==> config.mk <==
export PLATFORM = ihp-sg13g2
export DESIGN_NAME = pipe_ctrl
export DESIGN_NICKNAME = d
export VERILOG_FILES = /design/src/rtl/pipe_ctrl_pkg.sv /design/src/rtl/pipe_ctrl_load_use.sv /design/src/rtl/pipe_ctrl.sv
export SDC_FILE = /design/constraint.sdc
export NUM_CORES = 1
export LEC_CHECK = 0
export BUFFER_PORTS_ARGS = -buffer_cell sg13g2_buf_2
export CORE_MARGIN = 35
export CORE_UTILIZATION = 35
export CTS_BUF_LIST = sg13g2_buf_4
export DETAILED_ROUTE_END_ITERATION = 8
export MAX_ROUTING_LAYER = Metal4
export PLACE_DENSITY = 0.88
export SLEW_MARGIN = 30
export SYNTH_ARGS = -nofsm -noshare
export SYNTH_HDL_FRONTEND = slang
export SYNTH_SLANG_ARGS = --single-unit
export TNS_END_PERCENT = 50
==> constraint.sdc <==
create_clock -name clk -period 3.7 [get_ports clk]
set_clock_uncertainty 0.05 [all_clocks]
set_input_delay 0.74 -clock clk [delete_from_list [all_inputs] [get_ports clk]]
set_output_delay 0.74 -clock clk [all_outputs]
set_load 0.02 [all_outputs]
==> src/rtl/pipe_ctrl_pkg.sv <==
`default_nettype none
// ============================================================================
// Module   : pipe_ctrl_pkg
// Purpose  : Shared types and constants for the pipeline stall/flush
//            controller (controller states, boundary bit indices,
//            timeout counter sizing).
// Revision : 1.0 - initial release
// ============================================================================
package pipe_ctrl_pkg;

    // Controller states
    typedef enum logic [1:0] {
        RUN      = 2'd0,
        MDU_WAIT = 2'd1,
        MEM_WAIT = 2'd2
    } state_t;

    // Bit positions inside stall_o / flush_o
    localparam int IF_ID  = 0;
    localparam int ID_EX  = 1;
    localparam int EX_MEM = 2;
    localparam int MEM_WB = 3;

    // Timeout counter width: $clog2(MEM_TIMEOUT), never narrower than 1 bit
    function automatic int tmo_cnt_w(input int timeout);
        int w;
        w = $clog2(timeout);
        return (w < 1) ? 1 : w;
    endfunction

endpackage : pipe_ctrl_pkg
`default_nettype wire

==> src/rtl/pipe_ctrl_load_use.sv <==
`default_nettype none
// ============================================================================
// Module   : load_use_detect
// Purpose  : Flags a load in EX whose destination is read by the ID
//            instruction. x0 never creates a hazard.
// Revision : 1.0 - initial release
// ============================================================================
module load_use_detect #(
    parameter int RAW = 5
) (
    input  logic           i_ex_is_load,
    input  logic [RAW-1:0] i_ex_rd,
    input  logic           i_rs1_en,
    input  logic [RAW-1:0] i_rs1,
    input  logic           i_rs2_en,
    input  logic [RAW-1:0] i_rs2,
    output logic           o_load_use
);

    logic w_rd_nonzero;
    logic w_rs1_hit;
    logic w_rs2_hit;

    assign w_rd_nonzero = |i_ex_rd;
    assign w_rs1_hit    = i_rs1_en & (i_rs1 == i_ex_rd);
    assign w_rs2_hit    = i_rs2_en & (i_rs2 == i_ex_rd);
    assign o_load_use   = i_ex_is_load & w_rd_nonzero & (w_rs1_hit | w_rs2_hit);

endmodule : load_use_detect
`default_nettype wire

==> src/rtl/pipe_ctrl.sv <==
`default_nettype none
// ============================================================================
// Module   : pipe_ctrl
// Purpose  : Central stall/flush controller for the 5-stage pipeline.
//            Priority: bus wait > MDU wait > jump > load-use.
//            All control outputs are combinational (same-cycle).
//            Optional macro PIPE_CTRL_PERF_EN adds 64-bit stall/flush
//            performance counters; otherwise those ports read 0.
// Revision : 1.0 - initial release
// ============================================================================
module pipe_ctrl
    import pipe_ctrl_pkg::*;
#(
    parameter int ADDR_W      = 64,
    parameter int RAW         = 5,
    parameter int MEM_TIMEOUT = 255
) (
    input  logic              clk,
    input  logic              rst,
    input  logic              id_rs1_en_i,
    input  logic              id_rs2_en_i,
    input  logic [RAW-1:0]    id_rs1_i,
    input  logic [RAW-1:0]    id_rs2_i,
    input  logic              ex_is_load_i,
    input  logic [RAW-1:0]    ex_rd_i,
    input  logic              ex_mdu_op_i,
    input  logic              mdu_done_i,
    input  logic              jump_en_i,
    input  logic [ADDR_W-1:0] jump_addr_i,
    input  logic              mem_req_i,
    input  logic              mem_ready_i,
    output logic              pc_stall_o,
    output logic [3:0]        stall_o,
    output logic [3:0]        flush_o,
    output logic              jump_o,
    output logic [ADDR_W-1:0] jump_addr_o,
    output logic              bus_err_o,
    output logic [63:0]       stall_cnt_o,
    output logic [63:0]       flush_cnt_o
);

    localparam int               TMO_W    = tmo_cnt_w(MEM_TIMEOUT);
    localparam logic [TMO_W-1:0] TMO_LAST = TMO_W'(MEM_TIMEOUT - 1);

    state_t           r_state;
    state_t           w_next_state;
    logic [TMO_W-1:0] r_tmo_cnt;

    logic w_in_run;
    logic w_in_mem;
    logic w_timeout;
    logic w_memwait;
    logic w_mduwait;
    logic w_loaduse;

    load_use_detect #(
        .RAW (RAW)
    ) u_load_use (
        .i_ex_is_load (ex_is_load_i),
        .i_ex_rd      (ex_rd_i),
        .i_rs1_en     (id_rs1_en_i),
        .i_rs1        (id_rs1_i),
        .i_rs2_en     (id_rs2_en_i),
        .i_rs2        (id_rs2_i),
        .o_load_use   (w_loaduse)
    );

    assign w_in_run  = (r_state == RUN);
    assign w_in_mem  = (r_state == MEM_WAIT);
    // Ready in the last allowed cycle beats the timeout.
    assign w_timeout = w_in_mem & (r_tmo_cnt == TMO_LAST) & ~mem_ready_i;
    assign w_memwait = (w_in_run & mem_req_i & ~mem_ready_i)
                     | (w_in_mem & ~mem_ready_i & ~w_timeout);
    // Outside a bus wait every state (including a release cycle) looks like
    // RUN, so the MDU check does not depend on the state.
    assign w_mduwait = ex_mdu_op_i & ~mdu_done_i;

    // Prioritised stall/flush/redirect decode; reset forces every boundary to bubble.
    always_comb begin
        pc_stall_o  = 1'b0;
        stall_o     = 4'b0000;
        flush_o     = 4'b0000;
        jump_o      = 1'b0;
        jump_addr_o = '0;
        bus_err_o   = 1'b0;
        if (!rst) begin
            flush_o = 4'b1111;
        end else begin
            bus_err_o = w_timeout;
            if (w_memwait) begin
                pc_stall_o      = 1'b1;
                stall_o[IF_ID]  = 1'b1;
                stall_o[ID_EX]  = 1'b1;
                stall_o[EX_MEM] = 1'b1;
                flush_o[MEM_WB] = 1'b1;
            end else if (w_mduwait) begin
                pc_stall_o      = 1'b1;
                stall_o[IF_ID]  = 1'b1;
                stall_o[ID_EX]  = 1'b1;
                flush_o[EX_MEM] = 1'b1;
            end else if (jump_en_i) begin
                jump_o          = 1'b1;
                jump_addr_o     = jump_addr_i;
                flush_o[IF_ID]  = 1'b1;
                flush_o[ID_EX]  = 1'b1;
            end else if (w_loaduse) begin
                pc_stall_o      = 1'b1;
                stall_o[IF_ID]  = 1'b1;
                flush_o[ID_EX]  = 1'b1;
            end
        end
    end

    // Next state follows the same priority as the output decode.
    always_comb begin
        w_next_state = RUN;
        if (w_memwait) begin
            w_next_state = MEM_WAIT;
        end else if (w_mduwait) begin
            w_next_state = MDU_WAIT;
        end
    end

    // State register and bus-wait cycle counter (zero on the first MEM_WAIT cycle).
    always_ff @(posedge clk) begin
        if (!rst) begin
            r_state   <= RUN;
            r_tmo_cnt <= '0;
        end else begin
            r_state <= w_next_state;
            if (w_in_mem) begin
                r_tmo_cnt <= r_tmo_cnt + 1'b1;
            end else begin
                r_tmo_cnt <= '0;
            end
        end
    end

`ifdef PIPE_CTRL_PERF_EN
    logic [63:0] r_stall_cnt;
    logic [63:0] r_flush_cnt;

    // Free-running performance counters, wrapping at 2^64.
    always_ff @(posedge clk) begin
        if (!rst) begin
            r_stall_cnt <= 64'd0;
            r_flush_cnt <= 64'd0;
        end else begin
            if (pc_stall_o) begin
                r_stall_cnt <= r_stall_cnt + 64'd1;
            end
            if (jump_o) begin
                r_flush_cnt <= r_flush_cnt + 64'd1;
            end
        end
    end

    assign stall_cnt_o = r_stall_cnt;
    assign flush_cnt_o = r_flush_cnt;
`else
    assign stall_cnt_o = 64'd0;
    assign flush_cnt_o = 64'd0;
`endif

endmodule : pipe_ctrl
`default_nettype wire
==> ihp-sg13g2_excerpts/config.mk <==
# Some lines of ihp-sg13g2/config.mk
# The design's config.mk overrides what is set with ?=.
export DONT_USE_CELLS += \
sg13g2_lgcp_1 \
sg13g2_sighold \
sg13g2_slgcp_1 \
sg13g2_dfrbp_2
export MIN_ROUTING_LAYER    ?= Metal2
export MAX_ROUTING_LAYER    ?= Metal5
==> ihp-sg13g2_excerpts/tech.lef <==
# Some lines of ihp-sg13g2/lef/sg13g2_tech.lef
LAYER Metal1
  TYPE ROUTING ;
  DIRECTION HORIZONTAL ;
  PITCH 0.42 ;
  WIDTH 0.16 ;
END Metal1
LAYER Metal2
  TYPE ROUTING ;
  DIRECTION VERTICAL ;
  PITCH 0.48 ;
  WIDTH 0.20 ;
END Metal2
LAYER Metal3
  TYPE ROUTING ;
  DIRECTION HORIZONTAL ;
  PITCH 0.42 ;
  WIDTH 0.20 ;
END Metal3
LAYER Metal4
  TYPE ROUTING ;
  DIRECTION VERTICAL ;
  PITCH 0.48 ;
  WIDTH 0.20 ;
END Metal4
LAYER Metal5
  TYPE ROUTING ;
  DIRECTION HORIZONTAL ;
  PITCH 0.42 ;
  WIDTH 0.20 ;
END Metal5
# Some lines of ihp-sg13g2/lef/sg13g2_stdcell.lef
SITE CoreSite
  CLASS CORE ;
  SIZE 0.48 BY 3.78 ;
END CoreSite
==> ihp-sg13g2_excerpts/setRC.tcl <==
# Some lines of ihp-sg13g2/setRC.tcl
# Resistance in kohm and capacitance in pF, per um of wire. Final timing uses extracted values instead.
set_layer_rc -layer Metal2 -resistance 2.53519E-03 -capacitance 1.69121E-04
set_layer_rc -layer Metal3 -resistance 1.54329E-03 -capacitance 1.82832E-04
set_layer_rc -layer Metal4 -resistance 6.31424E-04 -capacitance 1.66454E-04
set_layer_rc -layer Metal5 -resistance 6.84051E-04 -capacitance 8.57431E-05
set_wire_rc -signal -resistance 2.07259E-03 -capacitance 1.73072E-04
set_wire_rc -clock -resistance 2.48603E-03 -capacitance 1.44812E-04
==> ihp-sg13g2_excerpts/cells.lib <==
/* Parts of the Liberty data used for synthesis and timing (excerpt, values as in the source).
   Cells: for some kinds of gate, the type with the most instances after synthesis of the first run.
   Some cells of the worst setup path after layout of the first run are included. Delay tables are
   given for some arcs of that path, cut to the rows and columns near its slews and loads.
   Everything else is left out. */
/* ihp-sg13g2/lib/sg13g2_stdcell_typ_1p20V_25C.lib */
library (sg13g2_stdcell_typ_1p20V_25C) {
  delay_model : table_lookup;
  capacitive_load_unit (1,pf);
  leakage_power_unit : "1pW";
  time_unit : "1ns";
  voltage_unit : "1V";
  nom_temperature : 25;
  nom_voltage : 1.2;
  operating_conditions (sg13g2_stdcell_typ_1p20V_25C) {
    process : 1;
    temperature : 25;
    voltage : 1.2;
  }
  lu_table_template (TIMING_DELAY_7x7ds1) {
    variable_1 : input_net_transition;
    variable_2 : total_output_net_capacitance;
  }
  cell (sg13g2_a21oi_2) {
    area : 14.5152;
    pin (Y) {
      direction : "output";
      function : "!((A1*A2)+B1)";
      timing () {
        related_pin : "A1";
        timing_sense : negative_unate;
        timing_type : combinational;
        cell_fall (TIMING_DELAY_7x7ds1) {
          index_1 ("0.0186, 0.0966");
          index_2 ("0.001, 0.0468, 0.078");
          values ( \
            "0.0360945, 0.133629, 0.197825", \
            "0.0637239, 0.17566, 0.240317" \
          );
        }
      }
    }
    pin (A1) {
      direction : "input";
      capacitance : 0.00581304;
    }
    pin (A2) {
      direction : "input";
      capacitance : 0.00608028;
    }
    pin (B1) {
      direction : "input";
      capacitance : 0.00564011;
    }
  }
  cell (sg13g2_and2_1) {
    area : 9.072;
    cell_leakage_power : 137.61;
    pin (X) {
      direction : "output";
      function : "(A*B)";
      timing () {
        related_pin : "B";
        timing_sense : positive_unate;
        timing_type : combinational;
        cell_rise (TIMING_DELAY_7x7ds1) {
          index_1 ("0.0966, 0.174");
          index_2 ("0.001, 0.0234, 0.039");
          values ( \
            "0.101782, 0.171414, 0.21506", \
            "0.12286, 0.19369, 0.237393" \
          );
        }
      }
    }
    pin (A) {
      direction : "input";
      capacitance : 0.00254256;
    }
    pin (B) {
      direction : "input";
      capacitance : 0.00253612;
    }
  }
  cell (sg13g2_and3_1) {
    area : 12.7008;
    pin (X) {
      direction : "output";
      function : "(A*B*C)";
      timing () {
        related_pin : "C";
        timing_sense : positive_unate;
        timing_type : combinational;
        cell_rise (TIMING_DELAY_7x7ds1) {
          index_1 ("0.0966, 0.174");
          index_2 ("0.001, 0.0234, 0.039");
          values ( \
            "0.132, 0.208011, 0.252019", \
            "0.152779, 0.230248, 0.274508" \
          );
        }
      }
    }
    pin (A) {
      direction : "input";
      capacitance : 0.00253572;
    }
    pin (B) {
      direction : "input";
      capacitance : 0.00251441;
    }
    pin (C) {
      direction : "input";
      capacitance : 0.00252248;
    }
  }
  cell (sg13g2_buf_1) {
    area : 7.2576;
    cell_leakage_power : 110.317;
    pin (X) {
      direction : "output";
      function : "A";
    }
    pin (A) {
      direction : "input";
      capacitance : 0.00226339;
    }
  }
  cell (sg13g2_buf_2) {
    area : 9.072;
    pin (X) {
      direction : "output";
      function : "A";
      timing () {
        related_pin : "A";
        timing_sense : positive_unate;
        timing_type : combinational;
        cell_rise (TIMING_DELAY_7x7ds1) {
          index_1 ("0.0186, 0.0966");
          index_2 ("0.001, 0.0468");
          values ( \
            "0.0560683, 0.126202", \
            "0.0935084, 0.164723" \
          );
        }
        cell_fall (TIMING_DELAY_7x7ds1) {
          index_1 ("0.0186, 0.0966, 0.174");
          index_2 ("0.001, 0.0468");
          values ( \
            "0.0610477, 0.122568", \
            "0.0973287, 0.160149", \
            "0.121182, 0.185907" \
          );
        }
      }
    }
    pin (A) {
      direction : "input";
      capacitance : 0.00261926;
    }
  }
  cell (sg13g2_nor2_1) {
    area : 7.2576;
    cell_leakage_power : 82.9235;
    pin (Y) {
      direction : "output";
      function : "!(A+B)";
      timing () {
        related_pin : "B";
        timing_sense : negative_unate;
        timing_type : combinational;
        cell_rise (TIMING_DELAY_7x7ds1) {
          index_1 ("0.0186, 0.0966");
          index_2 ("0.001, 0.0234");
          values ( \
            "0.0354437, 0.167884", \
            "0.0583183, 0.203188" \
          );
        }
      }
    }
    pin (A) {
      direction : "input";
      capacitance : 0.00304068;
    }
    pin (B) {
      direction : "input";
      capacitance : 0.00291906;
    }
  }
  cell (sg13g2_xor2_1) {
    area : 14.5152;
    cell_leakage_power : 184.817;
    pin (X) {
      direction : "output";
      function : "(A^B)";
    }
    pin (A) {
      direction : "input";
      capacitance : 0.00574527;
    }
    pin (B) {
      direction : "input";
      capacitance : 0.00513561;
    }
  }
}
# Use of the excerpt's cells after synthesis of the first run
[synth_cells_by_type]
columns = ["lib_cell", "count", "total_area_um2"]
rows = [
  ["buf_1", 132, 958.0],
  ["and2_1", 67, 607.8],
  ["nor2_1", 13, 94.3],
  ["xor2_1", 11, 159.7],
  ["a21oi_2", 1, 14.5],
  ["and3_1", 1, 12.7],
  ["buf_2", 1, 9.1],
  ["types not in the excerpt (19)", 58, 1057.8],
  ["total", 284, 2913.9],
]

# Slew, load and delay along the final worst setup path of the first run
# Loads are pin plus wire capacitance. Wire resistance can move a delay away from a plain table lookup.
[layout_path_start]
path_kind = "input-to-output"
input_arrival_ns = 0.7400
[layout_arcs]
columns = ["lib_cell", "pins", "edge_in_out", "input_wire_delay_ns", "in_slew_ns", "output_load_pF", "cell_delay_ns", "out_arrival_ns"]
rows = [
  ["buf_2", "A->X", "fall->fall", 0.0001, 0.0002, 0.0042, 0.0568, 0.7968],
  ["nor2_1", "B->Y", "fall->rise", 0.0000, 0.0195, 0.0122, 0.1022, 0.8991],
  ["and3_1", "C->X", "rise->rise", 0.0001, 0.1153, 0.0067, 0.1566, 1.0557],
  ["a21oi_2", "A1->Y", "rise->fall", 0.0000, 0.0464, 0.0286, 0.1076, 1.1634],
  ["nor2_2", "A->Y", "fall->rise", 0.0003, 0.1086, 0.0161, 0.1158, 1.2794],
  ["buf_1", "A->X", "rise->rise", 0.0002, 0.0891, 0.0264, 0.1544, 1.4340],
  ["buf_1", "A->X", "rise->rise", 0.0002, 0.1140, 0.0296, 0.1712, 1.6054],
  ["buf_1", "A->X", "rise->rise", 0.0003, 0.1268, 0.0316, 0.1803, 1.7860],
  ["and2_1", "B->X", "rise->rise", 0.0003, 0.1346, 0.0054, 0.1259, 1.9122],
  ["buf_2", "A->X", "rise->rise", 0.0001, 0.0370, 0.0324, 0.1126, 2.0249],
]
[layout_capture]
t_arrival_ns = 2.0258
required_ns = 2.9100
slack_ns = 0.8842

==> results.md, run 1 <==
- Status: completed
- Flop pwr share: 0.395
- Area delta synth->final: 50.5%
- Sw Share: 0.385
- TritonCTS clock tree: done
- Root Buffer: buf_4
- CP endpoint kind: output port
- Psw: around 0.14 mW
- Worst-Skew Late Latency: 0.17 ns
- Final ANT Viol Nets: 0
- WL/cell: just under 40 µm
- Clk network pwr share: 0.139
- Tap cell count: 0
- Core area: 7930 µm²
- Dpl hpwl: between 15,000 and 20,000 µm
- Vias: about 1.8k
- Initial drt markers: ~110
- Post-Syn Instances: between 200 and 300
- Crit start category: input pin
- Area leader, netlist: buf_1
- Max-fanout violation count: 0
- Clock sink total: 10
- Die area: 26,000 µm²
- Setup TNS: 0 ns
- Comb power frac: 0.466
- Post-CTS Hold Fix Bufs: 0
- Nets@finish: 548
- Worst slew margin: 0.879
- Final Setup Violations: 0
- Share of layout cells above drive strength 1: 0.368
- Fillers: 468
- Number of post-CTS setup repair buffers: 0
- Vias in the first global route: about 1.7k
- Final hold vios: 0
- Yosys cell types: 26
- GPL Wtd Cong: between 0.8 and 0.9
- Hold path startpoint: r_tmo_cnt[5]
- Worst-path clk slew: around 0.04 ns
- Critical path class: input pin to output port
- Internal: approximately 0.23 mW
- Drt total wl: 17,600 µm
- CTS Buf Count: 3
- Period minus WS final: ~2.8 ns
- CP required: 2.91 ns
- Final Power: 0.376 mW
- CTS HTree Levels: 1
- Mapped Area: between 2000 and 3000 µm²
- Die Y: approximately 160 µm
- Crit path DAT: 2.03 ns
- Rows: 23
- Prevailing post-synth register cell: dfrbpq_1
- Ranking of synthesized cells by area: buf_1 33%, and2_1 21%, dfrbpq_1 17%
- Cell leakage power: roughly 240 nW
- Final core utilization: 0.553
- Yosys top cell area share: 0.329
- Post-CTS Resized: 0
- Via density per instance: slightly below 4
- CTS max path bufs: 2
- Crit-path max FO: 8
- R2R Path End: r_state[0]
- Reg2Reg Launch Point: r_tmo_cnt[3]
- Synth Area per Inst: just over 10 µm²
- Post-synth top cells: 132 x buf_1, 67 x and2_1, 13 x nor2_1
- Max IR drop VDD: roughly 0.55 mV
- Hold Path Stages: 2
- Initial core utilization: 0.368
- IO buf count: 162
- Pwr dens: approximately 86 nW/µm²
- Die X: around 160 µm
- Worst-Margin Slew: roughly 0.30 ns
- Antenna Cells: 0
- HP Class: flop to flop
- Period utilization: 0.761
- Max-slew violation count: 0
- Hold path endpoint: r_tmo_cnt[5]
- Pin count of the biggest net entering global routing: 9
- R2r setup slk: 2.69 ns
- Maxcap violations: 0
- Initial antenna violation count: 0
- GRT Residual Overflow: 0
- # DRC: 0
- Num ports: around 290
- DRT Pass-1 Iters: 4
- Synth Warn #: 1
- Worst-case reg-to-reg path depth: 5
- RSZ-0062 raised after global routing: false
- First-pass GRT wire length: 21,400 µm
- Seq cells post-synth: 10
- Achievable Freq: approximately 0.36 GHz
- Sequential area share after synthesis: 0.168
- Gr usage total: 0.117
- Dominant cell by count in the synthesized netlist: buf_1
## stage by stage
step	std cells	area, µm²	hold WS, ns	setup slack (ns)
2_1_floorplan	421	3910	0.249	1.32
3_3_place_gp	454	4340	0.261	0.956
3_5_place_dp	454	4340	0.274	0.908
4_1_cts	457	4390	0.288	0.906
5_1_grt	457	4390	0.308	0.759
6_report	457	4390	0.284	0.884
## flip-flops by register name, summed over array words and instances (netlist names)
signal / cells
r_tmo_cnt: 8
r_state: 2
## power by group through the flow
stage | clock network, mW | registers, mW | logic (mW)
after floorplan | 0 | 0.150 | 0.130
after global placement | 0 | 0.150 | 0.157
after detailed placement | 0 | 0.150 | 0.160
after CTS | 0.0535 | 0.148 | 0.160
after global routing | 0.0574 | 0.148 | 0.187
final | 0.0521 | 0.148 | 0.175
## layout make-up
cell class | instances | area (µm²) | share of cell area
flip-flops and latches | 10 | 490 | 0.112
multi-input cells | 128 | 1270 | 0.290
inverters | 5 | 27.2 | 0.00621
repair buffers | 172 | 1540 | 0.352
clock buffers | 3 | 43.5 | 0.00993
tie cells | 139 | 1010 | 0.230
## how the worst max path moves through the flow
stage                      startpoint         endpoint  slack, ns  cells past startpoint
after floorplan            ex_rd_i[0]       stall_o[0]       1.32                      6
after global placement    mem_ready_i  jump_addr_o[29]       0.96                     10
after detailed placement  mem_ready_i  jump_addr_o[35]       0.91                     10
after CTS                 mem_ready_i  jump_addr_o[38]       0.91                     10
after global routing      mem_ready_i  jump_addr_o[15]       0.76                     10
final                     mem_ready_i   jump_addr_o[8]       0.88                     10
## placed cells by master (no fill, tap or decap), types with 5 or more instances in the layout
cell type,instances
xor2_1,11
xnor2_1,6
nand3_1,6
dfrbpq_1,10
buf_1,10
inv_1,5
buf_2,162
nor2_1,13
tielo,129
o21ai_1,5
and2_1,67
tiehi,10
## cells by family (layout without fill, tap and decap cells)
kind of cell              count (synthesis)  in the layout  synth area share
buffers and inverters                   144            180             0.390
DFF                                      10             10             0.168
other                                     2            139           0.00498
and+or+nand+nor                         103            103             0.324
AOI/OAI and AO/OA                         8              8            0.0286
xor gates and xnor gates                 17             17            0.0847
## metal layers
| metal | global-route usage | routed length [µm] | part of all wire |
|---|---|---|---|
| Metal5 | - | 0 | 0 |
| Metal3 | 0.123 | 7240 | 0.41 |
| Metal4 | 0 | 168 | 0.0095 |
| Metal2 | 0.225 | 10200 | 0.58 |
## critical path, cell delays in order
cell and delay (ns):
buf_2 0.06, nor2_1 0.10, and3_1 0.16, a21oi_2 0.11, nor2_2 0.12, buf_1 0.15
buf_1 0.17, buf_1 0.18, and2_1 0.13, buf_2 0.11
No activity file was read; power rests on OpenSTA's default activity.
==> run 2, diff against run 1 <==
--- a/config.mk
+++ b/config.mk
@@ -7,11 +7,11 @@
 export LEC_CHECK = 0
 export BUFFER_PORTS_ARGS = -buffer_cell sg13g2_buf_2
 export CORE_MARGIN = 35
-export CORE_UTILIZATION = 35
+export CORE_UTILIZATION = 32
 export CTS_BUF_LIST = sg13g2_buf_4
 export DETAILED_ROUTE_END_ITERATION = 8
 export MAX_ROUTING_LAYER = Metal4
-export PLACE_DENSITY = 0.88
+export PLACE_DENSITY = 0.81
 export SLEW_MARGIN = 30
 export SYNTH_ARGS = -nofsm -noshare
 export SYNTH_HDL_FRONTEND = slang
==> constraint.sdc (replaced) <==
create_clock -name clk -period 2.6 [get_ports clk]
set_clock_uncertainty 0.05 [all_clocks]
set_input_delay 0.52 -clock clk [delete_from_list [all_inputs] [get_ports clk]]
set_output_delay 0.52 -clock clk [all_outputs]
set_load 0.02 [all_outputs]
==> run 2 against run 1 <==
Net effect:
- hold slack got worse by 0.0083 ns
- flip-flop and latch count unchanged
- cell area increased by 0.33%
- critical path depth decreased by 1
- via count decreased by 0.56%
- critical endpoint is now jump_addr_o[39]
==> results.md, run 2 (synthesis results as in run 1) <==
- Status: completed
- Pin count of the biggest net entering global routing: 9
- Commonest non-fill, non-tap cell in the layout: buf_2
- Period minus WS final: ~2.2 ns
- Final ANT Viol Nets: 0
- RSZ-0062 raised after global routing: false
- Achievable Freq: 0.454 GHz
- Setup TNS: 0 ns
- Antenna Cells: 0
- Die area: between 20,000 and 30,000 µm²
- Reg2Reg Launch Point: r_tmo_cnt[3]
- Critical path class: input pin to output port
- Flop pwr share: 0.394
- Final Setup Violations: 0
- HP Class: flop to flop
- Final hold vios: 0
- Initial antenna violation count: 0
- Worst slew margin: 0.875
- Max-fanout violation count: 0
- Number of post-CTS setup repair buffers: 0
- Crit path DAT: 1.63 ns
- CTS Buf Count: 3
- Maxcap violations: 0
- Nets@finish: 550
- GPL Wtd Cong: about 0.9
- R2r setup slk: ~1.6 ns
- CP endpoint kind: output port
- Root Buffer: buf_4
- IO buf count: 162
- Internal: roughly 0.33 mW
- Worst-case reg-to-reg path depth: 5
- Initial drt markers: 132
- Max-slew violation count: 0
- Share of layout cells above drive strength 1: 0.366
- WL/cell: 38.7 µm
- Fin cells: between 400 and 500
- Psw: between 0.2 and 0.25 mW
- Comb power frac: 0.468
- Rows: 24
- Final Power: 0.535 mW
- CTS max path bufs: 2
- Largest stage delay, worst path: approximately 0.17 ns
- Crit path cell chain: buf_2 -> nor2_1 -> and3_1 -> a21oi_2 -> nor2_2 -> buf_1 -> buf_1 -> and2_1 -> buf_2
- Max IR drop VDD: roughly 1.8 mV
- Drt total wl: between 15,000 and 20,000 µm
- Crit-path max FO: 7
- Biggest register: r_tmo_cnt
- Worst-Skew Late Latency: 0.16 ns
- Post-CTS Resized: 0
- Die Y: ~170 µm
- Area delta synth->final: 51.0%
- Vias in the first global route: ~1.7k
- Worst-Margin Slew: 0.314 ns
- Crit-path slowest cell: buf_1
- Area of the multi-input gates: ~1300 µm²
- Leading cell types in the layout, fill and taps excluded: 162 x buf_2, 129 x tielo, 67 x and2_1
- Num ports: 292
- Sw Share: 0.385
- Buf/Inv on CP: 4
- Crit path to: jump_addr_o[39]
- Vias: ~1.8k
- Stages on worst setup path: 9
- Initial core utilization: 0.338
- TritonCTS clock tree: done
- Crit start category: input pin
- Gr usage total: 0.110
- Largest registers: r_tmo_cnt (8), r_state (2)
- Cell leakage power: between 200 and 300 nW
- DRT Pass-1 Iters: 4
- Worst-path clk slew: roughly 0.040 ns
- CTS HTree Levels: 1
- Pwr dens: ~120 nW/µm²
- Period utilization: 0.847
- CP delay by family, top: simple AND/OR/NAND/NOR gates
- Core area: roughly 8600 µm²
- Via density per instance: between 3 and 4
- GRT Residual Overflow: 0
- Clk network pwr share: 0.137
- # DRC: 0
- Post-CTS Hold Fix Bufs: 0
- Die X: 165 µm
- Dpl cells: around 460
- First-pass GRT wire length: 21,000 µm
- Seq. cell area: 490 µm²
- Worst Setup SP: mem_ready_i
- CP required: about 2.0 ns
- Fillers: 544
- Dpl hpwl: roughly 17,000 µm
- R2R Path End: r_state[0]
- Max reg flops: 8
- Tap cell count: 0
- Clock sink total: 10
[run 2: changes by cell type in the layout (fill, tap and decap cells not counted), sizes merged]
cell  delta
buf      +2
[run 2: per-layer routing]
metal,part of all wire,vias up,wire length [µm],GRT usage
Metal1,-,958,-,-
Metal2,0.58,792,10400,0.222
Metal3,0.40,30,7100,0.108
Metal4,0.017,0,301,0.00132
Metal5,0,-,0,-
[run 2: power by group through the flow]
stage | sequential (mW) | combinational [mW] | clock, mW
after CTS | 0.211 | 0.229 | 0.0769
after detailed placement | 0.213 | 0.229 | 0
after floorplan | 0.213 | 0.184 | 0
after global routing | 0.211 | 0.269 | 0.0813
after global placement | 0.213 | 0.225 | 0
final | 0.211 | 0.251 | 0.0733
[run 2: worst min-delay path by stage]
stage                            start      endpoint  slack [ns]  depth (start not counted)
after floorplan           r_tmo_cnt[5]  r_tmo_cnt[5]        0.25                          2
final                     r_tmo_cnt[5]  r_tmo_cnt[5]        0.28                          2
after global routing      r_tmo_cnt[5]  r_tmo_cnt[5]        0.30                          2
after CTS                 r_tmo_cnt[5]  r_tmo_cnt[5]        0.29                          2
after detailed placement  r_tmo_cnt[5]  r_tmo_cnt[5]        0.27                          2
after global placement    r_tmo_cnt[5]  r_tmo_cnt[5]        0.26                          2
[run 2: area by class of cell]
type | count | area share
repair buffers | 174 | 0.354
inverters | 5 | 0.00619
tie cells | 139 | 0.229
clock buffers | 3 | 0.00990
flip-flops and latches | 10 | 0.111
multi-input cells | 128 | 0.289
[run 2: stage by stage]
stage / util / setup WS [ns] / hold slack [ns] / instance area, µm²
after detailed placement: 0.505 / 0.403 / 0.272 / 4360
after global routing: 0.510 / 0.296 / 0.298 / 4400
after CTS: 0.510 / 0.401 / 0.285 / 4400
after global placement: 0.505 / 0.419 / 0.260 / 4360
after floorplan: - / 0.657 / 0.249 / 3910
final: 0.510 / 0.399 / 0.276 / 4400
[run 2: tightest hold or removal path, stage by stage, from the launching register on]
cell and delay (ns):
dfrbpq_1 0.19, xnor2_1 0.08, nor2_1 0.03
==> run 3, diff against run 2 <==
--- a/config.mk
+++ b/config.mk
@@ -7,11 +7,11 @@
 export LEC_CHECK = 0
 export BUFFER_PORTS_ARGS = -buffer_cell sg13g2_buf_2
 export CORE_MARGIN = 35
-export CORE_UTILIZATION = 32
+export CORE_UTILIZATION = 29
 export CTS_BUF_LIST = sg13g2_buf_4
 export DETAILED_ROUTE_END_ITERATION = 8
 export MAX_ROUTING_LAYER = Metal4
-export PLACE_DENSITY = 0.81
+export PLACE_DENSITY = 0.77
 export SLEW_MARGIN = 30
 export SYNTH_ARGS = -nofsm -noshare
 export SYNTH_HDL_FRONTEND = slang
==> constraint.sdc (replaced) <==
create_clock -name clk -period 1.79 [get_ports clk]
set_clock_uncertainty 0.05 [all_clocks]
set_input_delay 0.358 -clock clk [delete_from_list [all_inputs] [get_ports clk]]
set_output_delay 0.358 -clock clk [all_outputs]
set_load 0.02 [all_outputs]
==> run 3 against run 2 <==
Net effect:
- cell count increased by 1.5%
- power increased by 49%
- register-to-register slack got worse by 0.83 ns
- sequential power increased by 45%
- global-route usage decreased by 0.29 points
- die area increased by 5.9%
- first-iteration DRC count increased by 0.76%
- utilization decreased by 1.7 points
- cell area increased by 5.8%
- clock-buffer cell count unchanged
- flip-flop and latch count unchanged
- largest cell class unchanged
==> results.md, run 3 (synthesis results as in run 1) <==
- Num ports: ~290
- Max reg flops: 8
- Initial core utilization: 0.309
- HP Class: flop to flop
- Hold slack: 0.274 ns
- Die X: 170 µm
- Initial drt markers: between 100 and 150
- Final ANT Viol Nets: 0
- Area delta synth->final: 59.8%
- Final Setup Violations: 0
- CP endpoint kind: output port
- Max IR drop VDD: 1.21 mV
- Fillers: 614
- Setup TNS: 0 ns
- Largest stage delay, worst path: ~0.20 ns
- Dpl hpwl: 17,300 µm
- GPL Wtd Cong: approximately 0.89
- Via density per instance: about 4.0
- Achievable Freq: approximately 0.6 GHz
- # DRC: 0
- Crit start category: flop
- Biggest register: r_tmo_cnt
- Critical path class: flop to output port
- Max-slew violation count: 0
- Pre-CTS setup slack: ~0.032 ns
- Period utilization: 0.957
- Share of layout cells above drive strength 1: 0.395
- Rows: 25
- Fin cells: 466
- Crit-path max FO: 8
- Gr usage total: 0.107
- Worst slew margin: 0.877
- Nets@finish: 557
- TritonCTS clock tree: done
- Crit-path slowest cell: dfrbpq_2
- CP required: about 1.4 ns
- WL/cell: around 39 µm
- DRT Pass-1 Iters: 4
- Vias in the first global route: approximately 1.8k
- CTS HTree Levels: 1
- Max-fanout violation count: 0
- CTS Buf Count: 3
- Core area: roughly 9400 µm²
- Worst Setup Slack, final: roughly 0.078 ns
- Post-CTS Hold Fix Bufs: 0
- Period minus WS final: roughly 1.7 ns
- IO buf count: 162
- CTS max path bufs: 2
- Drt total wl: about 18,000 µm
- Initial antenna violation count: 0
- Dpl cells: about 460
- Pin count of the biggest net entering global routing: 9
- RSZ-0062 raised after global routing: true
- Commonest non-fill, non-tap cell in the layout: buf_2
- Die area: between 20,000 and 30,000 µm²
- Antenna Cells: 0
- Maxcap violations: 0
- Root Buffer: buf_4
- Worst-Margin Slew: between 0.3 and 0.4 ns
- Leading cell types in the layout, fill and taps excluded: 155 x buf_2, 129 x tielo, 65 x and2_1
- Vias: roughly 1.8k
- First-pass GRT wire length: approximately 22,000 µm
- Die Y: between 150 and 200 µm
- Worst-Skew Late Latency: 0.16 ns
- Clock sink total: 10
- Worst-path clk slew: around 0.040 ns
- Largest registers: r_tmo_cnt (8), r_state (2)
- Tap cell count: 0
- Final hold vios: 0
- GRT Residual Overflow: 0
- Cell leakage power: roughly 320 nW
- Pwr dens: approximately 170 nW/µm²
- Crit path cell chain: nand3_1 -> nor4_2 -> a21oi_2 -> nor2_2 -> buf_8 -> buf_4 -> buf_8 -> and2_1 -> buf_4
- Final Power: between 0.7 and 0.8 mW
- Status: completed
- Crit path DAT: ~1.3 ns
## run 3: final timing paths
path	from	to	slack, ns	cells past startpoint
max	r_tmo_cnt[3]	jump_addr_o[28]	0.08	9
min	r_tmo_cnt[5]	r_tmo_cnt[5]	0.27	2
min reg2reg	r_tmo_cnt[5]	r_tmo_cnt[5]	0.27	2
max reg2reg	r_tmo_cnt[3]	r_tmo_cnt[7]	0.77	7
## run 3: what timing repair did
action,in CTS,in global routing
resized for setup,1,26
pin swaps,1,5
setup buffers,1,3
endpoints found under the setup margin,34,45
## run 3: power breakdown
part	internal, mW	switching [mW]
logic	0.131	0.256
registers	0.305	0.00161
clock network	0.0613	0.0436
## run 3: worst max-delay path: cells and delay by family (launching register included)
| kind | cells | cell delay, ns |
|---|---|---|
| compound gates | 1 | 0.10 |
| buf+inv | 4 | 0.38 |
| flops | 1 | 0.20 |
| simple gates | 4 | 0.45 |
## run 3: per-layer routing
metal,GRT usage,routed length [µm],up-vias
Metal3,0.114,7550,31
Metal5,-,0,-
Metal1,-,-,976
Metal4,0.00107,194,0
Metal2,0.205,10500,840
## run 3: through the flow
step | util | area (µm²)
global route | 0.493 | 4660
finish | 0.493 | 4660
global placement | 0.468 | 4420
detailed placement | 0.468 | 4420
CTS | 0.474 | 4470
floorplan | - | 3910
## run 3: layout make-up
class | count | area [µm²] | share of cell area
Timing Repair Buffer | 181 | 1810 | 0.388
Multi-Input combinational cell | 128 | 1280 | 0.274
Tie cell | 139 | 1010 | 0.217
Sequential cell | 10 | 494 | 0.106
Clock buffer | 3 | 43.5 | 0.00935
Inverter | 5 | 27.2 | 0.00585
